--- config.mk ---
export PLATFORM = asap7
export DESIGN_NAME = program_byte_source_flat
export DESIGN_NICKNAME = d
export VERILOG_FILES = /design/src/rtl/nibbler_pkg.sv /design/src/rtl/program_byte_source_if.sv /design/src/rtl/program_byte_source_pc_counter.sv /design/src/rtl/program_byte_source.sv /design/src/flat_wrapper.sv
export SDC_FILE = /design/constraint.sdc
export NUM_CORES = 1
export LEC_CHECK = 0
export BUFFER_PORTS_ARGS = -buffer_cell BUFx2_ASAP7_75t_R
export CAP_MARGIN = 0
export CORE_UTILIZATION = 44
export CORNER = TC
export DETAILED_ROUTE_END_ITERATION = 8
export HOLD_SLACK_MARGIN = 3.0
export PLACE_DENSITY = 0.72
export SLEW_MARGIN = 40
export SYNTH_ARGS = -nofsm -noshare
export SYNTH_HDL_FRONTEND = slang
export SYNTH_SLANG_ARGS = --single-unit
--- constraint.sdc ---
# times in ps, capacitances in fF
create_clock -name clk -period 330 [get_ports clk]
set_clock_uncertainty 5 [all_clocks]
set_input_delay 66 -clock clk [delete_from_list [all_inputs] [get_ports clk]]
set_output_delay 66 -clock clk [all_outputs]
set_load 5 [all_outputs]
--- src/rtl/nibbler_pkg.sv ---
// Shared types, widths and nibble helpers for the program byte path.
package nibbler_pkg;

   localparam int PROG_ADDR_W = 12;
   localparam int PROG_BYTE_W = 8;
   localparam int NIBBLE_W    = 4;

   localparam logic [NIBBLE_W-1:0] HALT_OPC_DEF = 4'hF;

   typedef enum logic [1:0] {
      IDLE,
      ISSUE,
      WAIT,
      VALID
   } fetch_src_state_t;

   function automatic logic [NIBBLE_W-1:0] instr_of(
      input logic [PROG_BYTE_W-1:0] b
   );
      return b[PROG_BYTE_W-1:NIBBLE_W];
   endfunction

   function automatic logic [NIBBLE_W-1:0] opnd_of(
      input logic [PROG_BYTE_W-1:0] b
   );
      return b[NIBBLE_W-1:0];
   endfunction

endpackage

--- src/rtl/program_byte_source_if.sv ---
// Valid/ready byte handshake between the byte source and Fetch.
interface program_byte_source_if;
   import nibbler_pkg::*;

   logic [PROG_BYTE_W-1:0] program_byte;
   logic                   byte_valid;
   logic                   byte_ready;

   modport master (
      output program_byte,
      output byte_valid,
      input  byte_ready
   );

   modport slave (
      input  program_byte,
      input  byte_valid,
      output byte_ready
   );

endinterface

--- src/rtl/program_byte_source_pc_counter.sv ---
// Program counter: jump load has priority over increment; wraps naturally.
module pc_counter #(
   parameter int                ADDR_W   = 12,
   parameter logic [ADDR_W-1:0] RESET_PC = '0
) (
   input  logic              clk,
   input  logic              rst_n,
   input  logic              load,
   input  logic [ADDR_W-1:0] load_val,
   input  logic              inc,
   output logic [ADDR_W-1:0] pc
);

   always_ff @(posedge clk or negedge rst_n) begin
      if (!rst_n) begin
         pc <= RESET_PC;
      end else if (load) begin
         pc <= load_val;
      end else if (inc) begin
         pc <= pc + 1'b1;
      end
   end

endmodule

--- src/rtl/program_byte_source.sv ---
// Program byte source: PC, ROM read sequencing, byte handshake to Fetch.
// Optional halt detection enabled by PROGRAM_BYTE_SOURCE_HALT_EN.
module program_byte_source
   import nibbler_pkg::*;
#(
   parameter int                  ADDR_W   = PROG_ADDR_W,
   parameter int                  ROM_LAT  = 1,
   parameter logic [ADDR_W-1:0]   RESET_PC = '0,
   parameter logic [NIBBLE_W-1:0] HALT_OPC = HALT_OPC_DEF
) (
   input  logic                   clk,
   input  logic                   rst_n,
   input  logic                   en,
   input  logic                   jump_en,
   input  logic [ADDR_W-1:0]      jump_addr,
   output logic [ADDR_W-1:0]      rom_addr,
   output logic                   rom_rd,
   input  logic [PROG_BYTE_W-1:0] rom_data,
   program_byte_source_if.master  fetch,
   output logic [ADDR_W-1:0]      pc,
   output logic                   halted
);

`ifdef PROGRAM_BYTE_SOURCE_HALT_EN
   localparam bit HALT_EN = 1'b1;
`else
   localparam bit HALT_EN = 1'b0;
`endif

   localparam logic [2:0] LAT_M1 = 3'(ROM_LAT - 1);

   fetch_src_state_t state;
   logic [2:0]       cnt;
   logic             hs;
   logic             halt_hit;

   assign hs       = fetch.byte_valid && fetch.byte_ready;
   assign halt_hit = HALT_EN && hs &&
                     (instr_of(fetch.program_byte) == HALT_OPC);
   assign rom_addr = pc;

   pc_counter #(
      .ADDR_W   (ADDR_W),
      .RESET_PC (RESET_PC)
   ) u_pc (
      .clk      (clk),
      .rst_n    (rst_n),
      .load     (jump_en),
      .load_val (jump_addr),
      .inc      (hs && !jump_en),
      .pc       (pc)
   );

   // A jump overrides every state, so any read still in the ROM is dropped.
   always_ff @(posedge clk or negedge rst_n) begin
      if (!rst_n) begin
         state              <= IDLE;
         rom_rd             <= 1'b0;
         cnt                <= '0;
         fetch.program_byte <= '0;
         fetch.byte_valid   <= 1'b0;
         halted             <= 1'b0;
      end else begin
         rom_rd <= 1'b0;
         if (jump_en) begin
            halted           <= 1'b0;
            fetch.byte_valid <= 1'b0;
            if (en) begin
               state  <= ISSUE;
               rom_rd <= 1'b1;
            end else begin
               state <= IDLE;
            end
         end else begin
            case (state)
               IDLE: begin
                  if (en && !halted) begin
                     state  <= ISSUE;
                     rom_rd <= 1'b1;
                  end
               end
               ISSUE: begin
                  cnt   <= LAT_M1;
                  state <= WAIT;
               end
               WAIT: begin
                  if (cnt == '0) begin
                     fetch.program_byte <= rom_data;
                     fetch.byte_valid   <= 1'b1;
                     state              <= VALID;
                  end else begin
                     cnt <= cnt - 3'd1;
                  end
               end
               VALID: begin
                  if (fetch.byte_ready) begin
                     fetch.byte_valid <= 1'b0;
                     if (halt_hit) begin
                        halted <= 1'b1;
                        state  <= IDLE;
                     end else if (en) begin
                        state  <= ISSUE;
                        rom_rd <= 1'b1;
                     end else begin
                        state <= IDLE;
                     end
                  end
               end
               default: state <= IDLE;
            endcase
         end
      end
   end

endmodule

--- src/flat_wrapper.sv ---
// flat-port wrapper written by rule: the top's interface ports become plain ports
module program_byte_source_flat import nibbler_pkg::*;
#(
   parameter int                  ADDR_W   = PROG_ADDR_W,
   parameter int                  ROM_LAT  = 1,
   parameter logic [ADDR_W-1:0]   RESET_PC = '0,
   parameter logic [NIBBLE_W-1:0] HALT_OPC = HALT_OPC_DEF
)
  (clk, rst_n, en, jump_en, jump_addr, rom_addr, rom_rd, rom_data, pc, halted, fetch_program_byte, fetch_byte_valid, fetch_byte_ready);
  program_byte_source_if fetch_i ();
  input  logic clk;
  input  logic rst_n;
  input  logic en;
  input  logic jump_en;
  input  logic [ADDR_W-1:0] jump_addr;
  output logic [ADDR_W-1:0] rom_addr;
  output logic rom_rd;
  input  logic [PROG_BYTE_W-1:0] rom_data;
  output logic [ADDR_W-1:0] pc;
  output logic halted;
  output wire logic [$bits(fetch_i.program_byte)-1:0] fetch_program_byte;
  output wire logic [$bits(fetch_i.byte_valid)-1:0] fetch_byte_valid;
  input wire logic [$bits(fetch_i.byte_ready)-1:0] fetch_byte_ready;
  assign fetch_program_byte = fetch_i.program_byte;
  assign fetch_byte_valid = fetch_i.byte_valid;
  assign fetch_i.byte_ready = fetch_byte_ready;
  program_byte_source #(.ADDR_W(ADDR_W), .ROM_LAT(ROM_LAT), .RESET_PC(RESET_PC), .HALT_OPC(HALT_OPC)) u_core (.clk(clk), .rst_n(rst_n), .en(en), .jump_en(jump_en), .jump_addr(jump_addr), .rom_addr(rom_addr), .rom_rd(rom_rd), .rom_data(rom_data), .fetch(fetch_i), .pc(pc), .halted(halted));
endmodule
==> results of run 1 <==
==> worst max path at each step <==
stage	slack [ps]	cells past startpoint	to	start
floorplan	91	4	u_core.u_pc.pc[11]	u_core.u_pc.pc[8]
global route	45	2	fetch_byte_valid	u_core.fetch.byte_valid
finish	54	2	fetch_byte_valid	u_core.fetch.byte_valid
global placement	86	5	u_core.u_pc.pc[4]	jump_en
CTS	53	2	fetch_byte_valid	u_core.fetch.byte_valid
detailed placement	84	5	u_core.u_pc.pc[4]	jump_en
==> power breakdown <==
group	internal, uW	switching (uW)
clock	12.4	27.1
sequential	109	22.5
combinational	62.9	87.5
total	185	137
==> cell usage in the layout, fill, tap and decap left out, types with 2 or more instances in the layout <==
cell type,instances
TIEHIx1,27
AO21x1,21
OR2x2,2
AND3x1,3
AND2x2,11
NOR2x1,10
OR5x1,3
OR3x1,9
AO31x2,3
BUFx2,62
OAI21x1,6
OR4x1,4
INVx1,28
BUFx3,2
DFFASRHQNx1,27
XNOR2x1,3
OA21x2,7
XNOR2x2,3
==> worst max-delay path: stages (launching register included) <==
cell and delay [ps]:
DFFASRHQNx1 89, INVx1 30, BUFx2 34
==> final cells by class <==
class / count / area, um2 / share of cell area (%)
sequential: 27 / 10.24 / 35.60
inverter: 29 / 1.283 / 4.462
multi-input combinational: 93 / 9.798 / 34.08
tap: 52 / 1.516 / 5.274
timing repair buffer: 60 / 4.403 / 15.31
tie: 28 / 1.225 / 4.260
clock buffer: 4 / 0.2916 / 1.014
==> state kept, by name, indices dropped and copies added (netlist names) <==
| register | count |
|---|---|
| u_core.cnt | 3 |
| u_core.fetch.byte_valid | 1 |
| u_core.fetch.program_byte | 8 |
| u_core.rom_rd | 1 |
| u_core.state | 2 |
| u_core.u_pc.pc | 12 |
==> layer usage <==
layer | vias up | share of wire (%) | wire length (um) | track usage, %
M4 | 38 | 12 | 53 | 2.806
M2 | 854 | 36 | 159 | 14.35
M1 | 652 | - | - | -
M3 | 118 | 45 | 202 | 12.51
M7 | - | 0 | 0 | 0
M6 | 0 | 0 | 0 | 0
M5 | 0 | 6.5 | 29 | 3.328
==> metrics by stage <==
| step | instance area, um2 | std cells | setup WS (ps) | total power (uW) |
|---|---|---|---|---|
| finish | 28.75 | 293 | 54.12 | 321.9 |
| detailed placement | 28.46 | 289 | 84.34 | 286.4 |
| CTS | 28.75 | 293 | 52.52 | 323.8 |
| global route | 28.75 | 293 | 44.61 | 333.5 |
| global placement | 28.46 | 289 | 86.15 | 284.6 |
| floorplan | 24.10 | 197 | 91.05 | 250.9 |
==> cell families (layout without fill, tap and decap cells) <==
family | after synthesis | in the layout
AND/OR/NAND/NOR | 44 | 44
other | 2 | 28
flip-flops | 27 | 27
XOR/XNOR | 6 | 6
buffers and inverters | 49 | 93
AO/OA/AOI/OAI | 43 | 43
==> impl_table.tex, run 1 <==
\begin{tabular}{lr}
\hline
Metric & Value \\
\hline
\multicolumn{2}{l}{\textbf{Clock tree}} \\
H-tree levels & 1 \\
TritonCTS clock tree & built \\
Maximum count of clock buffers along a single path & 2 \\
Sink count of the clock tree & 27 \\
Number of buffers added for setup after CTS & 0 \\
Post-cts repair resize count & 0 \\
Clock root buffer & BUFx2 \\
Clock-pin slew on the worst setup and hold paths & 43 ps \\
Latest clock arrival within the worst-skew pair & 50 ps \\
Post-CTS Hold Buffers & 0 \\
Number of buffers inserted during clock tree synthesis & 3 \\
\multicolumn{2}{l}{\textbf{Synthesis}} \\
Cell area after synthesis & 22.96 um2 \\
Combinational family with the most area after synthesis & compound AO/OA/AOI/OAI gates \\
Top-area cell type share of the netlist area & 44.57\% \\
Synth area leaders & DFFASRHQNx1 (45\%), AO21x1 (8.0\%), BUFx2 (5.4\%), INVx1 (5.3\%), AND2x2 (4.2\%) \\
Register area share after synthesis & 44.57\% \\
Synthesized-area fraction occupied by adder cells & 0\% \\
Cell variety after synth & 29 \\
Post-synth top area cell & DFFASRHQNx1 \\
Simple-gate share of the synthesized area & 17.59\% \\
Seq cells post-synth & 27 \\
Share of the synthesized netlist area taken by xor and xnor gates & 4.381\% \\
Yosys warnings & 1 \\
Fraction of registers with async set/reset & 100.0\% \\
Synthesized-area fraction occupied by ao, oa, aoi and oai cells & 20.70\% \\
Most numerous cell types in the synthesized netlist & INVx1 (28), DFFASRHQNx1 (27), AO21x1 (21) \\
Average footprint of a synthesized cell & 0.1343 um2 \\
Leading cell type by number of instances after synthesis & INVx1 \\
Syn Inst Count & 171 \\
Most used DFF post-synth & DFFASRHQNx1 \\
\multicolumn{2}{l}{\textbf{Worst setup path}} \\
Critical Path Source Type & flip-flop \\
Start of the worst register-to-register path & u\_core.u\_pc.pc[4] \\
Worst-path fanout max & 7 \\
Required time of the critical path & 259 ps \\
Setup slack of the most critical reg-to-reg path & 84 ps \\
Classification of the worst setup path & flip-flop to primary output \\
Length in cells of the worst reg-to-reg path & 4 \\
Arrival time reported for the critical path endpoint & 205 ps \\
Element type at the critical path end & primary output \\
End of the worst register-to-register path & u\_core.u\_pc.pc[8] \\
\multicolumn{2}{l}{\textbf{Die}} \\
IO Pins & 60 \\
Core Rows & 26 \\
Overall die area & 85.08 um2 \\
Die outline height & 9.224 um \\
Starting density of the core & 45.55\% \\
Horiz. Die Dim & 9.224 um \\
Area of the placeable core & 50.42 um2 \\
\multicolumn{2}{l}{\textbf{Drt}} \\
Antenna violation net count after detailed routing & 0 \\
Final routed wirelength across all metal layers & 445 um \\
Drt wl/cell & 1.519 um \\
Residual DRC & 0 \\
Vias per Instance & 5.672 \\
Initial detailed-routing violation count & 7 \\
First-pass DRT Iterations & 3 \\
Vias & 1,662 \\
\multicolumn{2}{l}{\textbf{Timing}} \\
Time the worst path needs with I/O delays and setup & 275.9 ps \\
Period utilisation layout & 83.60\% \\
Worst Max-Slew Pin Slew & 116.5 ps \\
RSZ-0062 raised after global routing & false \\
Setup violations, final & 0 \\
Final hold violations & 0 \\
Total Negative Setup Slacks & 0 ps \\
Slew headroom & 63.59\% \\
Number of pins with negative max-slew slack in the final report & 0 \\
Post-route worst hold slack & 21.03 ps \\
Highest Clock Rate & 3625 MHz \\
\multicolumn{2}{l}{\textbf{Flow run}} \\
Maxcap violations & 0 \\
\multicolumn{2}{l}{\textbf{Placed design}} \\
IO Port Bufs & 58 \\
HPWL Detailed & 354 um \\
Final weighted congestion in routability-driven placement & 0.5224 \\
\multicolumn{2}{l}{\textbf{Global route}} \\
Total track usage & 6.696\% \\
Pin count of the biggest net entering global routing & 28 \\
Overflow left after global routing & 0 \\
Wire length of the first global-routing pass & 742 um \\
Via count of the first global-routing pass & 1,683 \\
\multicolumn{2}{l}{\textbf{Layout}} \\
Fraction of layout instances using a drive strength above 1 & 39.00\% \\
Area Overhead vs Synth & 25.21\% \\
Layout filler cell count & 288 \\
Post-Route Utilization & 57.03\% \\
Number of diodes & 0 \\
Net count, final & 267 \\
\multicolumn{2}{l}{\textbf{Run status}} \\
Status & completed \\
\multicolumn{2}{l}{\textbf{Pwr}} \\
Leakage power figure & 0.01794 uW \\
Power Density & 11,200 mW/mm2 \\
Worst voltage drop across the vdd grid & 2.290 mV \\
\multicolumn{2}{l}{\textbf{Hold path}} \\
Class of the tightest hold or removal check & primary input to flip-flop \\
Worst hold stages & 2 \\
Worst-case hold path end point & u\_core.u\_pc.pc[0] \\
Startpoint of the worst hold path & jump\_addr[0] \\
\hline
\end{tabular}
Note: power is estimated with default switching activity, not from simulation.
==> inputs of run 2 (changes only) <==
==> constraint.sdc (replaced) <==
# times in ps, capacitances in fF
create_clock -name clk -period 280 [get_ports clk]
set_clock_uncertainty 5 [all_clocks]
set_input_delay 56 -clock clk [delete_from_list [all_inputs] [get_ports clk]]
set_output_delay 56 -clock clk [all_outputs]
set_load 5 [all_outputs]
==> run 2 against run 1 <==
  * Cell area up 1.3%
  * Power up 19%
  * Clock-buffer cell count down 1
  * Sequential cell count unchanged
  * Largest cell class unchanged
  * Setup slack worse by 42 ps
  * Register-to-register slack worse by 53 ps
  * Combinational power up 21%
  * Via count up 0.48%
  * Highest routed layer unchanged
  * Critical path depth unchanged
==> impl_table.tex, run 2 (synthesis results as in run 1) <==
\begin{tabular}{lr}
\hline
Metric & Value \\
\hline
\multicolumn{2}{l}{\textbf{Layout}} \\
Non-filler cells, final & 297 (was 293) \\
Area Overhead vs Synth & 26.80\% (was 25.21\%) \\
Commonest non-fill, non-tap cells in the layout & BUFx2 (61), INVx1 (28), DFFASRHQNx1 (27), TIEHIx1 (27), AO21x1 (21) (was BUFx2 (62), INVx1 (28), DFFASRHQNx1 (27), TIEHIx1 (27), AO21x1 (21)) \\
Register name with the most flops & u\_core.u\_pc.pc (unchanged) \\
Post-Route Utilization & 57.75\% (was 57.03\%) \\
Sequential Area & 10.24 um2 (unchanged) \\
Net count, final & 271 (was 267) \\
Largest register FFs & 12 (unchanged) \\
Leading cell type in the layout, fill and taps excluded & BUFx2 (unchanged) \\
Number of diodes & 0 (unchanged) \\
Layout filler cell count & 306 (was 288) \\
Total area of multi-input combinational cells & 9.798 um2 (unchanged) \\
Fraction of layout instances using a drive strength above 1 & 40.00\% (was 39.00\%) \\
Regs by FF count & u\_core.u\_pc.pc x12, u\_core.fetch.program\_byte x8, u\_core.cnt x3 (unchanged) \\
\multicolumn{2}{l}{\textbf{Pwr}} \\
Relative contribution of sequential cells to total power & 39.8\% (was 41.0\%) \\
Fraction of power spent switching nets & 43.06\% (was 42.61\%) \\
Net switching power figure & 164.9 uW (was 137.2 uW) \\
Leakage power figure & 0.01842 uW (was 0.01794 uW) \\
Power Internal & 218.0 uW (was 184.7 uW) \\
Power Density & 13,150 mW/mm2 (was 11,200 mW/mm2) \\
Power share of the clock group & 12.6\% (was 12.3\%) \\
Combinational cell fraction of total power & 47.6\% (was 46.7\%) \\
Worst voltage drop across the vdd grid & 2.624 mV (was 2.290 mV) \\
Total chip power & 382.9 uW (was 321.9 uW) \\
\multicolumn{2}{l}{\textbf{Timing}} \\
Post-route worst hold slack & 7.332 ps (was 21.03 ps) \\
Time the worst path needs with I/O delays and setup & 267.8 ps \\
Highest Clock Rate & 3734 MHz \\
Setup violations, final & 0 (unchanged) \\
Worst Max-Slew Pin Slew & 114.0 ps (was 116.5 ps) \\
Period utilisation layout & 95.66\% \\
Final hold violations & 0 (unchanged) \\
Number of pins with negative max-slew slack in the final report & 0 (unchanged) \\
Total Negative Setup Slacks & 0 ps (unchanged) \\
Slew headroom & 64.36\% (was 63.59\%) \\
RSZ-0062 raised after global routing & false (unchanged) \\
\multicolumn{2}{l}{\textbf{Worst setup path}} \\
Length in cells of the worst reg-to-reg path & 4 (unchanged) \\
End of the worst register-to-register path & u\_core.u\_pc.pc[11] (was u\_core.u\_pc.pc[8]) \\
Element type at the critical path end & primary output (unchanged) \\
Classification of the worst setup path & flip-flop to primary output (unchanged) \\
Worst-path fanout max & 7 (unchanged) \\
Setup slack of the most critical reg-to-reg path & 32 ps (was 84 ps) \\
Arrival time reported for the critical path endpoint & 207 ps (was 205 ps) \\
Critical Path Source Type & flip-flop (unchanged) \\
Required time of the critical path & 219 ps (was 259 ps) \\
Start of the worst register-to-register path & u\_core.u\_pc.pc[6] (was u\_core.u\_pc.pc[4]) \\
\multicolumn{2}{l}{\textbf{Die}} \\
Starting density of the core & 45.55\% (unchanged) \\
Core Rows & 26 (unchanged) \\
Horiz. Die Dim & 9.224 um (unchanged) \\
Area of the placeable core & 50.42 um2 (unchanged) \\
Die outline height & 9.224 um (unchanged) \\
IO Pins & 60 (unchanged) \\
Overall die area & 85.08 um2 (unchanged) \\
\multicolumn{2}{l}{\textbf{Drt}} \\
Residual DRC & 0 (unchanged) \\
Antenna violation net count after detailed routing & 0 (unchanged) \\
Drt wl/cell & 1.411 um (was 1.519 um) \\
Initial detailed-routing violation count & 7 (unchanged) \\
Wire length on M4 & 30 um (was 53 um) \\
First-pass DRT Iterations & 2 (was 3) \\
Vias per Instance & 5.623 (was 5.672) \\
Uppermost layer routed & M5 (unchanged) \\
Wire length the detailed router placed on M2 & 171 um (was 159 um) \\
Amount of wire on M3 after detailed routing & 183 um (was 202 um) \\
Final routed wirelength across all metal layers & 419 um (was 445 um) \\
Vias & 1,670 (was 1,662) \\
\multicolumn{2}{l}{\textbf{Placed design}} \\
Final weighted congestion in routability-driven placement & 0.5039 (was 0.5224) \\
IO Port Bufs & 58 (unchanged) \\
HPWL Detailed & 327.2 um (was 354 um) \\
Inst Count DP & 293 (was 289) \\
\multicolumn{2}{l}{\textbf{Global route}} \\
Pin count of the biggest net entering global routing & 28 (unchanged) \\
Overflow left after global routing & 0 (unchanged) \\
Via count of the first global-routing pass & 1,581 (was 1,683) \\
Total track usage & 6.231\% (was 6.696\%) \\
Wire length of the first global-routing pass & 695 um (was 742 um) \\
\multicolumn{2}{l}{\textbf{Clock tree}} \\
TritonCTS clock tree & built (unchanged) \\
Sink count of the clock tree & 27 (unchanged) \\
Maximum count of clock buffers along a single path & 2 (unchanged) \\
Post-CTS Hold Buffers & 0 (unchanged) \\
Latest clock arrival within the worst-skew pair & 52 ps (was 50 ps) \\
Number of buffers inserted during clock tree synthesis & 3 (unchanged) \\
H-tree levels & 1 (unchanged) \\
Number of buffers added for setup after CTS & 0 (unchanged) \\
Clock root buffer & BUFx2 (unchanged) \\
Clock-pin slew on the worst setup and hold paths & 48 ps (was 43 ps) \\
Post-cts repair resize count & 0 (unchanged) \\
\multicolumn{2}{l}{\textbf{Hold path}} \\
Class of the tightest hold or removal check & primary input to async pin (was primary input to flip-flop) \\
\multicolumn{2}{l}{\textbf{Run status}} \\
Status & completed (unchanged) \\
\multicolumn{2}{l}{\textbf{Flow run}} \\
Maxcap violations & 0 (unchanged) \\
\hline
\end{tabular}
-- run 2: cell count changes in the layout (fill, tap and decap cells not counted), sizes merged --
cell,previous run,this run
BUF,64,67
INV,29,30
-- run 2: worst max path at each step --
| stage | from | end | slack (ps) | cells after the start |
|---|---|---|---|---|
| finish | u_core.fetch.byte_valid | fetch_byte_valid | 12 | 2 |
| global route | u_core.fetch.byte_valid | fetch_byte_valid | 5 | 2 |
| CTS | u_core.fetch.byte_valid | fetch_byte_valid | 11 | 2 |
| detailed placement | u_core.u_pc.pc[8] | u_core.u_pc.pc[11] | 33 | 4 |
| global placement | u_core.u_pc.pc[8] | u_core.u_pc.pc[11] | 38 | 4 |
| floorplan | u_core.u_pc.pc[8] | u_core.u_pc.pc[11] | 41 | 4 |
-- run 2: layer usage --
layer  GRT usage [%]  vias up
M7                 0        -
M5             3.527        0
M2             14.59      872
M4             1.997       42
M1                 -      661
M6                 0        0
M3             10.76       95
-- run 2: through the flow --
| step | cell area [um2] | setup WS [ps] |
|---|---|---|
| 2_1_floorplan | 24.10 | 41.05 |
| 3_3_place_gp | 28.81 | 38.44 |
| 3_5_place_dp | 28.81 | 33.16 |
| 4_1_cts | 29.12 | 11.45 |
| 5_1_grt | 29.12 | 5.232 |
| 6_report | 29.12 | 12.17 |
-- run 2: final cells by class --
cell class              count  area share [%]
clock inverters             1          0.3005
tie cells                  28           4.206
flip-flops and latches     27           35.15
inverters                  29           4.407
repair buffers             64           16.32
multi-input cells          93           33.65
clock buffers               3          0.7511
well taps                  52           5.208
-- run 2: worst max-delay path: stages (launching register included) --
cell	delay, ps
DFFASRHQNx1	89
INVx1	31
BUFx2	35
-- run 2: power by group through the flow --
stage | Clock, uW | Sequential [uW] | Combinational (uW)
final | 48.4 | 152 | 182
after global routing | 52.4 | 155 | 190
after global placement | 0 | 155 | 183
after floorplan | 0 | 154 | 142
after detailed placement | 0 | 156 | 183
after CTS | 49.4 | 152 | 184
